<file path="src/rtl/mtimer.sv">
// RISC-V machine timer: 64-bit mtime/mtimecmp behind a 16-byte bus window,
// with a registered machine timer interrupt level.
`timescale 1ns/1ps
module mtimer #(
  parameter logic [31:0] BASE_ADDR    = 32'hA000_0000,
  parameter logic [31:0] ADDR_MASK    = 32'hFFFF_FFF0,
  parameter int unsigned PRESCALE     = 1,
  parameter logic [63:0] MTIMECMP_RST = 64'hFFFF_FFFF_FFFF_FFFF
) (
  input  logic        clk_i,
  input  logic        rst_i,
  input  logic        req_i,
  input  logic        we_i,
  input  logic [31:0] addr_i,
  input  logic [3:0]  be_i,
  input  logic [31:0] wdata_i,
  output logic        rvalid_o,
  output logic [31:0] rdata_o,
  output logic        timer_irq_o
);

  localparam int unsigned PS_W = (PRESCALE > 1) ? $clog2(PRESCALE) : 1;
  localparam logic [PS_W-1:0] PS_LAST = PS_W'(PRESCALE - 1);

  logic [PS_W-1:0] ps_count;
  logic            tick;
  logic [63:0]     mtime;
  logic [63:0]     mtimecmp;
  logic [63:0]     mtime_base;
  logic [63:0]     mtime_next;
  logic [63:0]     mtimecmp_next;
  logic            hit;
  logic            wr_hit;
  logic            rd_hit;
  logic [1:0]      word_sel;
  logic [31:0]     rd_word;

  function automatic logic [31:0] merge_bytes(input logic [31:0] old_val,
                                              input logic [31:0] new_val,
                                              input logic [3:0]  be);
    logic [31:0] result;
    result = old_val;
    for (int i = 0; i < 4; i++) begin
      if (be[i]) result[8*i +: 8] = new_val[8*i +: 8];
    end
    return result;
  endfunction

  assign hit      = req_i && ((addr_i & ADDR_MASK) == BASE_ADDR);
  assign wr_hit   = hit && we_i;
  assign rd_hit   = hit && !we_i;
  assign word_sel = addr_i[3:2];
  assign tick     = (ps_count == PS_LAST);

  // Increment first (full 64-bit carry), then let written bytes override it.
  always_comb begin
    mtime_base    = tick ? (mtime + 64'd1) : mtime;
    mtime_next    = mtime_base;
    mtimecmp_next = mtimecmp;
    if (wr_hit) begin
      case (word_sel)
        2'd0: mtime_next[31:0]     = merge_bytes(mtime_base[31:0], wdata_i, be_i);
        2'd1: mtime_next[63:32]    = merge_bytes(mtime_base[63:32], wdata_i, be_i);
        2'd2: mtimecmp_next[31:0]  = merge_bytes(mtimecmp[31:0], wdata_i, be_i);
        default: mtimecmp_next[63:32] = merge_bytes(mtimecmp[63:32], wdata_i, be_i);
      endcase
    end
  end

  always_comb begin
    rd_word = '0;
    case (word_sel)
      2'd0: rd_word = mtime[31:0];
      2'd1: rd_word = mtime[63:32];
      2'd2: rd_word = mtimecmp[31:0];
      default: rd_word = mtimecmp[63:32];
    endcase
  end

  // Read data and the interrupt level both come from pre-edge register values.
  always_ff @(posedge clk_i) begin
    if (rst_i) begin
      ps_count    <= '0;
      mtime       <= '0;
      mtimecmp    <= MTIMECMP_RST;
      rvalid_o    <= 1'b0;
      rdata_o     <= '0;
      timer_irq_o <= 1'b0;
    end else begin
      ps_count    <= tick ? '0 : ps_count + 1'b1;
      mtime       <= mtime_next;
      mtimecmp    <= mtimecmp_next;
      rvalid_o    <= rd_hit;
      if (rd_hit) rdata_o <= rd_word;
      timer_irq_o <= (mtime >= mtimecmp);
    end
  end

endmodule
</file>
<file path="config.mk">
export PLATFORM = asap7
export DESIGN_NAME = mtimer
export DESIGN_NICKNAME = d
export VERILOG_FILES = /design/src/rtl/mtimer.sv
export SDC_FILE = /design/constraint.sdc
export NUM_CORES = 1
export LEC_CHECK = 0
export BUFFER_PORTS_ARGS = -buffer_cell BUFx2_ASAP7_75t_R
export CELL_PAD_IN_SITES_DETAIL_PLACEMENT = 2
export CELL_PAD_IN_SITES_GLOBAL_PLACEMENT = 2
export CORE_ASPECT_RATIO = 0.9
export CORE_MARGIN = 1.2
export CORE_UTILIZATION = 36
export CORNER = BC
export CTS_BUF_LIST = BUFx4_ASAP7_75t_R
export DETAILED_ROUTE_END_ITERATION = 7
export PLACE_DENSITY_LB_ADDON = 0.2
export SYNTH_ARGS = -nofsm -noshare
export SYNTH_HDL_FRONTEND = slang
export SYNTH_SLANG_ARGS = --single-unit
export TNS_END_PERCENT = 1
</file>
<file path="constraint.sdc">
# times in ps, capacitances in fF
create_clock -name clk_i -period 280 [get_ports clk_i]
set_input_delay 56 -clock clk_i [delete_from_list [all_inputs] [get_ports clk_i]]
set_output_delay 56 -clock clk_i [all_outputs]
set_load 1 [all_outputs]
</file>
==> results of run 1 <==
==> layout make-up <==
class	instances	share of cell area [%]
Tap cell	148	2.403
Multi-Input combinational cell	966	56.07
Inverter	142	3.466
Clock inverter	4	0.1299
Tie cell	1	0.02435
Sequential cell	163	26.46
Clock buffer	22	1.250
Timing Repair Buffer	211	10.20
==> cells in the mapped netlist (18+ instances only) <==
cell      count  area, sq um
OR3x1       149        13.03
AO22x1       26        3.412
AO21x1       92        8.048
XNOR2x2      80        12.83
NAND2x1     178        15.57
OA21x2       41        4.184
OR5x1        18        2.100
AND3x1       53        4.636
DFFHQNx1    163        47.53
AND2x2       43        3.762
BUFx2        82        5.978
OR2x2        29        2.537
NOR2x1       35        3.062
OR4x1        50        5.103
INVx1       142        6.211
OA211x2      87        10.15
==> per-stage QoR <==
stage / hold slack, ps / cell area, sq um / util [%]
after CTS: 5.365 / 179.6 / 40.31
after detailed placement: 44.87 / 177.1 / 39.75
after global routing: 3.560 / 179.6 / 40.31
final: 10.82 / 179.6 / 40.31
after global placement: 44.74 / 177.1 / 39.75
after floorplan: 43.68 / 162.2 / -
==> per-layer routing <==
metal	vias up	GRT usage, %	part of all wire, %
M7	-	0	0
M5	0	2.730	2.9
M6	0	0	0
M4	122	2.624	6.1
M3	547	20.60	48
M2	7523	24.60	43
M1	4985	-	-
==> registers in the layout, indices dropped and copies added (netlist names) <==
| name | count |
|---|---|
| mtime | 64 |
| mtimecmp | 64 |
| rdata_o | 32 |
| ps_count | 1 |
| rvalid_o | 1 |
| timer_irq_o | 1 |
==> worst max-delay path, stage by stage (launching register included) <==
cell,delay [ps]
DFFHQNx1,40
OR5x2,42
OR4x1,36
OR5x1,37
OR4x1,34
OR5x1,42
XNOR2x1,18
AO22x2,19
==> timing repair <==
| action | 4_1_cts | 5_1_grt |
|---|---|---|
| setup endpoints to repair | 0 | 1 |
| hold endpoints to repair | 0 | 0 |
| hold buffers | 0 | 0 |
==> cells by family after synthesis <==
| kind of cell | share of synthesized area, % |
|---|---|
| compound gates | 20.34 |
| xor+xnor | 9.338 |
| fa+ha+maj | 0.3235 |
| buf+inv | 8.610 |
| flops | 29.30 |
| other cells | 0.02696 |
| simple gates | 32.07 |
==> power by group through the flow <==
stage	Combinational (mW)	Sequential [mW]	Clock (mW)
2_1_floorplan	0.0829	0.909	0
3_3_place_gp	0.134	0.908	0
3_5_place_dp	0.135	0.908	0
4_1_cts	0.135	0.874	0.507
5_1_grt	0.141	0.872	0.534
6_report	0.134	0.874	0.495
==> path summary, 6_finish.rpt <==
path,startpoint,to,depth (start not counted)
worst max-delay path,mtime[16]$_SDFF_PP0_,mtime[62]$_SDFF_PP0_,7
worst min-delay path,wdata_i[30],mtime[62]$_SDFF_PP0_,2
worst max register to register,mtime[16]$_SDFF_PP0_,mtime[62]$_SDFF_PP0_,7
worst min register to register,rdata_o[9]$_SDFFE_PP0P_,rdata_o[9]$_SDFFE_PP0P_,2
==> results.ini, run 1 <==
[run_status]
outcome=completed

[pwr]
power_mw=1.503
powerDensity_nw_per_um2=8371
seqPwrFrac_pct=58.1
combinationalPowerShare_pct=8.9
clockPowerShare_pct=33.0
power_leakage_nw=127.6
switchingPower_uw=385.1
netSwitchingFraction_pct=25.62
p_int_mw=1.118
ir_drop_v=0.002193

[cells_and_area]
fillers=2884
ff_latch_area_sq_um=47.53
instances_no_fill=1657
n_antenna_cell=0
multi_input_area_sq_um=100.7
area_delta_synth_final_pct=10.71
final_nets=1574
mostFrequentLayoutCells=NAND2x1 (178), DFFHQNx1 (163), OR3x1 (148)
drive_gt1_share_pct=36.38
layout_commonest_cell=NAND2x1

[route]
wire_per_inst_microns=2.900
via_per_inst=7.952
vias=13180
drtAntennaViolNets=0
m4_length_microns=291
dr.pass1.iters=5
dr_wl_m3_microns=2295
wirelength_microns=4805
wl_m2_microns=2078
drc=0
drtIter0Drc=275

[flow_run]
cap_violations=0

[synthesis]
synth-seq-area-share_pct=29.30
synthFlopType=DFFHQNx1
synth_cell_types=42
syn-num-nets=1443
synthCells=1371
synth_area_sq_um=162.2
yosys_register_bits=163
avgSynthCellArea_sq_um=0.1183
yosysWarnings=1
async_flop_share_pct=0

[timing]
drv_slew=0
skew_ps=3.548
min_period_over_period_pct=97.85
final-hold-violation-count=0
min_period_ps=274.0
tns_ps=0
worst_slack_ps=6.016
fmax_ghz=3.650
worst_pin_slew_ps=140.2
maxSlewHeadroom_pct=56.19
setup_viol=0
rsz0062_at_grt=false

[place]
gp_congestion=0.5883
place_ws_ps=-17.02
placedCellCount=1631
dp.final_hpwl_microns=3756
port_buffers=103

[cts]
cts_resized=0
clk_pin_slew_ps=19
cts_buffers=17
clockBufferDepth=2
htree_levels=4
post-cts-setup-buffer-count=0
insertion_delay_ps=62
cts-root-buf=BUFx4
cts_sinks=163
cts_tree=done

[global_route]
grt-ovfl-total=0
grt_max_degree=52
grt_use_total_pct=10.39
grt_first_pass_wirelength_microns=7096
grt_pass1_vias=12360

[floorplan]
coreArea_sq_um=445.6
die_w_microns=24.78
die_area_sq_um=558.4
die_h_microns=22.54
start_util_pct=36.41
rows=74
io_pins=106

[critical_path]
crit_required_ps=341
crit_path_max_fanout=3
r2r_slack_ps=6
end_kind=register
start_kind=register
critPathArrivalTime_ps=335
crit_type=reg2reg

[worst_hold_path]
hp-class=in2reg

Power figures use the tool's default switching activity.
==> run 2, diff against run 1 <==
CORE_ASPECT_RATIO = unset   (was 0.9)
==> results.ini, run 2 (same netlist as run 1, synthesis figures left out) <==
[run_status]
outcome=completed

[timing]
fmax_ghz=3.591  ; -1.6%
skew_ps=5.184  ; +1.636 ps
min_period_ps=278.4  ; +4.466 ps
final-hold-violation-count=0  ; unchanged
fin_worst_hold_slack_ps=12.31  ; +1.496 ps
tns_ps=0  ; unchanged
min_period_over_period_pct=99.45  ; +1.6 points
setup_viol=0  ; unchanged
rsz0062_at_grt=false
maxSlewHeadroom_pct=70.51  ; +14 points
drv_slew=0  ; unchanged
worst_pin_slew_ps=94.36  ; -45.83 ps

[critical_path]
cp_top_family=simple AND/OR/NAND/NOR gates
end_kind=register
crit_buf_inv=0  ; unchanged
cp_slowest_cell=OR5x2
crit_type=reg2reg
crit_path_max_fanout=2  ; -1
crit_required_ps=339  ; -2 ps
start_kind=register
worstPathCellList=OR5x2, OR4x1, OR5x1, OR4x1, OR5x1, XNOR2x1, AO22x2
max_stage_delay_ps=43  ; about the same
critPathArrivalTime_ps=337  ; +2 ps
r2r_slack_ps=2  ; -4 ps

[floorplan]
die_area_sq_um=558.3  ; about the same
start_util_pct=36.39  ; about the same
coreArea_sq_um=445.8  ; about the same
die_h_microns=23.63  ; +4.8%
rows=78  ; +5.4%
die_w_microns=23.63  ; -4.6%
io_pins=106  ; unchanged

[cells_and_area]
area_delta_synth_final_pct=11.43
drive_gt1_share_pct=36.93  ; +0.54 points
n_antenna_cell=0  ; unchanged
top_regs=mtime: 64 flops, mtimecmp: 64 flops, rdata_o: 32 flops
mostFrequentLayoutCells=NAND2x1 (178), DFFHQNx1 (163), OR3x1 (148)
design_area_sq_um=180.8  ; +0.65%
final_nets=1581  ; +0.44%
layout_commonest_cell=NAND2x1

[place]
place_area_sq_um=177.8  ; +0.40%
dp.final_hpwl_microns=3694  ; -1.7%
port_buffers=103  ; unchanged
gp_congestion=0.5821  ; -1.1%

[cts]
post-cts-setup-buffer-count=0  ; unchanged
holdBufCountCts=0  ; unchanged
cts_sinks=163  ; unchanged
clk_pin_slew_ps=21  ; +2 ps
cts-root-buf=BUFx4
cts_tree=done
cts_resized=0  ; unchanged
insertion_delay_ps=62  ; about the same
cts_buffers=17  ; unchanged
htree_levels=4  ; unchanged
clockBufferDepth=2  ; unchanged

[route]
drtIter0Drc=333  ; +21%
vias=13120  ; -0.47%
drc=0  ; unchanged
dr.pass1.iters=4  ; -1
wire_per_inst_microns=2.839  ; -2.1%
drtAntennaViolNets=0  ; unchanged
wirelength_microns=4764  ; -0.85%
via_per_inst=7.816  ; -1.7%

[global_route]
grt_first_pass_wirelength_microns=7121  ; +0.35%
grt_pass1_vias=12480  ; +1.0%
grt-ovfl-total=0  ; unchanged
grt_use_total_pct=10.24  ; -0.16 points
grt_max_degree=42  ; -19%

[pwr]
ir_drop_v=0.003487  ; +59%
powerDensity_nw_per_um2=8472  ; +1.2%
power_leakage_nw=129.2  ; +1.2%

[worst_hold_path]
hp-class=in2reg

[flow_run]
cap_violations=0  ; unchanged

-- run 2: cell type report --
| type | count | area [sq um] |
|---|---|---|
| inverters | 142 | 6.226 |
| clock inverters | 12 | 0.8165 |
| flip-flops and latches | 163 | 47.53 |
| multi-input cells | 966 | 100.7 |
| repair buffers | 218 | 18.87 |
| well taps | 156 | 4.549 |
| fillers | 2907 | 265.0 |
| clock buffers | 20 | 2.041 |
| tie cells | 1 | 0.04374 |
-- run 2: per-layer routing --
metal	global-route usage [%]	up-vias	wire (microns)
M7	0	-	0
M6	0	0	0
M5	2.007	0	80
M4	1.932	65	275
M3	21.33	484	2367
M2	24.21	7560	2041
M1	-	5006	-
-- run 2: per-stage QoR --
step | cells | worst slack [ps] | power [mW] | util [%]
final | 1678 | 1.550 | 1.532 | 40.55
after global routing | 1678 | 0.4907 | 1.569 | 40.55
after CTS | 1677 | 6.222 | 1.541 | 40.53
after detailed placement | 1645 | -18.73 | 1.043 | 39.89
after global placement | 1645 | -17.99 | 1.043 | 39.89
after floorplan | 1371 | 1.603 | 0.9920 | -
-- run 2: where the power goes --
part	switching, mW	internal, mW	total [mW]
logic	0.0808	0.0534	0.134
clock network	0.337	0.188	0.525
registers	0.000852	0.871	0.872
-- run 2: worst paths after layout --
check                     startpoint  cells after the start                       to
max reg2reg     mtime[15]$_SDFF_PP0_                      7     mtime[62]$_SDFF_PP0_
max             mtime[15]$_SDFF_PP0_                      7     mtime[62]$_SDFF_PP0_
min                      wdata_i[30]                      2     mtime[62]$_SDFF_PP0_
min reg2reg  rdata_o[8]$_SDFFE_PP0P_                      2  rdata_o[8]$_SDFFE_PP0P_
==> run 3, diff against run 2 <==
ABC_AREA = 1   (was unset)
CORE_UTILIZATION = 37   (was 36)
==> results.ini, run 3 <==
[run_status]
outcome=completed

[global_route]
grt_first_pass_wirelength_microns=7512  ; +5.5%
grt_max_degree=62  ; +48%
grt_use_total_pct=10.19  ; -0.044 points
grt_pass1_vias=12740  ; +2.1%
grt-ovfl-total=0  ; unchanged

[synthesis]
synth_cell_types=33  ; -21%
synthCells=1523  ; +11%
yosysWarnings=1  ; unchanged
synth-seq-area-share_pct=25.84  ; -3.5 points
yosys_register_bits=163  ; unchanged
avgSynthCellArea_sq_um=0.1208  ; +2.0%
yosysMostFrequentCell=INVx1
synth_area_sq_um=183.9  ; +13%
async_flop_share_pct=0  ; unchanged
synth_common_cells=INVx1 (208), NOR2x1 (185), AOI21x1 (176)
yosys.area.top_type_share_pct=25.84  ; -3.5 points
synthFlopType=DFFHQNx1
yosysTopAreaCell=DFFHQNx1
synth_area_leaders=DFFHQNx1 (26%), AOI21x1 (11%), OAI21x1 (9.3%)
syn-num-nets=1595  ; +11%

[route]
via_per_inst=7.369  ; -5.7%
drc=0  ; unchanged
dr.pass1.iters=4  ; unchanged
wire_per_inst_microns=2.824  ; -0.51%
dr_wl_m3_microns=2493  ; +5.3%
drtIter0Drc=115  ; -65%
wl_m2_microns=2230  ; +9.3%
m4_length_microns=259  ; -5.8%
drtAntennaViolNets=0  ; unchanged
wirelength_microns=5053  ; +6.1%
vias=13180  ; +0.52%

[critical_path]
crit_type=reg2reg
crit_start=mtime[0]$_SDFF_PP0_
end_kind=register
cp_slowest_cell=DFFHQNx1
regToRegEndpoint=mtime[42]$_SDFF_PP0_
cp_top_family=simple AND/OR/NAND/NOR gates
r2r_slack_ps=19  ; +17 ps
crit_required_ps=333  ; -5 ps
max_stage_delay_ps=51  ; +8 ps
crit_path_frequent_cell=NOR2x1
critPathArrivalTime_ps=314  ; -23 ps
crit_path_max_fanout=5  ; +3
worstReg2RegStart=mtime[0]$_SDFF_PP0_
crit_buf_inv=0  ; unchanged
start_kind=register
worstPathCellList=NOR2x1, NAND3x1, NOR2x1, NAND2x1, NOR2x1, NAND2x1, NOR2x1, XOR2x2, AOI21x1
r2r.worst_path.cells=9  ; +2

[timing]
min_period_over_period_pct=93.34  ; -6.1 points
fmax_ghz=3.826  ; +6.5%
tns_ps=0  ; unchanged
maxSlewHeadroom_pct=33.38  ; -37 points
drv_slew=0  ; unchanged
skew_ps=8.041  ; +2.857 ps
worst_pin_slew_ps=213.2  ; +118.8 ps
min_period_ps=261.4  ; -17.09 ps
final-hold-violation-count=0  ; unchanged
fin_worst_hold_slack_ps=8.748  ; -3.565 ps
setup_viol=0  ; unchanged
rsz0062_at_grt=false

[place]
gp_congestion=0.5896  ; +1.3%
placedCellCount=1756  ; +6.7%
port_buffers=103  ; unchanged
dp.final_hpwl_microns=4189  ; +13%

[pwr]
power_leakage_nw=118.3  ; -8.4%
powerDensity_nw_per_um2=8069  ; -4.8%
ir_drop_v=0.002663  ; -24%

[floorplan]
rows=82  ; +5.1%
start_util_pct=37.34  ; +0.95 points
io_pins=106  ; unchanged
coreArea_sq_um=492.6  ; +10%
die_area_sq_um=609.8  ; +9.2%
die_h_microns=24.69  ; +4.5%
die_w_microns=24.69  ; +4.5%

[cells_and_area]
final_nets=1684  ; +6.5%
instances_no_fill=1789  ; +6.6%
fillers=3119  ; +7.3%
n_antenna_cell=0  ; unchanged
area_delta_synth_final_pct=7.270
layout_commonest_cell=INVx1
drive_gt1_share_pct=23.63  ; -13 points
top_regs=mtime: 64 flops, mtimecmp: 64 flops, rdata_o: 32 flops
mostFrequentLayoutCells=INVx1 (207), NOR2x1 (185), AOI21x1 (176)

[worst_hold_path]
min_to=mtimecmp[37]$_SDFFE_PP1P_
hp-class=in2reg
worstHoldPathCells=3  ; +1
hold_start=wdata_i[5]

[cts]
htree_levels=4  ; unchanged
cts_buffers=17  ; unchanged
cts_sinks=163  ; unchanged
cts-root-buf=BUFx4
post-cts-setup-buffer-count=0  ; unchanged
insertion_delay_ps=66  ; +4 ps
cts_tree=done
clockBufferDepth=2  ; unchanged
clk_pin_slew_ps=22  ; about the same

[flow_run]
cap_violations=0  ; unchanged

[run 3: cell type report]
type | instances | area, sq um | share of cell area (%)
multi-input combinational | 1068 | 120.6 | 61.14
sequential | 163 | 47.53 | 24.09
timing repair buffer | 150 | 12.15 | 6.156
inverter | 211 | 9.302 | 4.715
tap | 164 | 4.782 | 2.424
clock buffer | 20 | 2.041 | 1.035
clock inverter | 12 | 0.8165 | 0.4139
tie | 1 | 0.04374 | 0.02217
[run 3: report_power, final]
part	leakage, nW	internal, mW	switching [mW]
logic	92.0	0.0706	0.122
registers	24.2	0.871	0.00247
clock network	2.04	0.188	0.337
total	118	1.13	0.462
[run 3: worst max-delay path by stage]
stage / to / depth (start not counted)
floorplan: mtime[7]$_SDFF_PP0_ / 11
global placement: mtime[0]$_SDFF_PP0_ / 12
detailed placement: mtime[0]$_SDFF_PP0_ / 12
CTS: mtime[42]$_SDFF_PP0_ / 9
global route: mtime[42]$_SDFF_PP0_ / 9
finish: mtime[42]$_SDFF_PP0_ / 9
[run 3: worst min-delay path, cell delays in order]
cell	delay (ps)
BUFx2	16
AOI21x1	9
OAI21x1	6
[run 3: what timing repair did]
item / 4_1_cts / 5_1_grt
resized for setup: 0 / 0
hold buffers: 0 / 1
endpoints found under the hold margin: 0 / 1
setup endpoints to repair: 0 / 0
[run 3: kinds of logic (layout without fill, tap and decap cells)]
family | Yosys count | in the layout | share of synthesized area, %
and+or+nand+nor | 508 | 508 | 26.95
AOI/OAI and AO/OA | 432 | 432 | 27.86
buffers and inverters | 291 | 393 | 8.546
DFF | 163 | 163 | 25.84
xor gates and xnor gates | 104 | 104 | 9.069
adders and majority gates | 24 | 24 | 1.712
other | 1 | 1 | 0.02378
[run 3: per-layer routing]
metal | up-vias | global-route usage (%) | share of wire, %
M1 | 5118 | - | -
M2 | 7609 | 23.73 | 44
M3 | 385 | 21.12 | 49
M4 | 71 | 2.700 | 5.1
M5 | 0 | 1.774 | 1.4
M6 | 0 | 0 | 0
M7 | - | 0 | 0
[run 3: metrics by stage]
stage / cell area (sq um) / util, % / total power, mW / setup WS, ps
floorplan: 183.9 / - / 1.030 / 56.16
global placement: 194.4 / 39.46 / 1.101 / 17.65
detailed placement: 194.4 / 39.46 / 1.102 / 16.32
CTS: 197.2 / 40.04 / 1.604 / 23.72
global route: 197.3 / 40.05 / 1.640 / 10.03
finish: 197.3 / 40.05 / 1.592 / 18.64
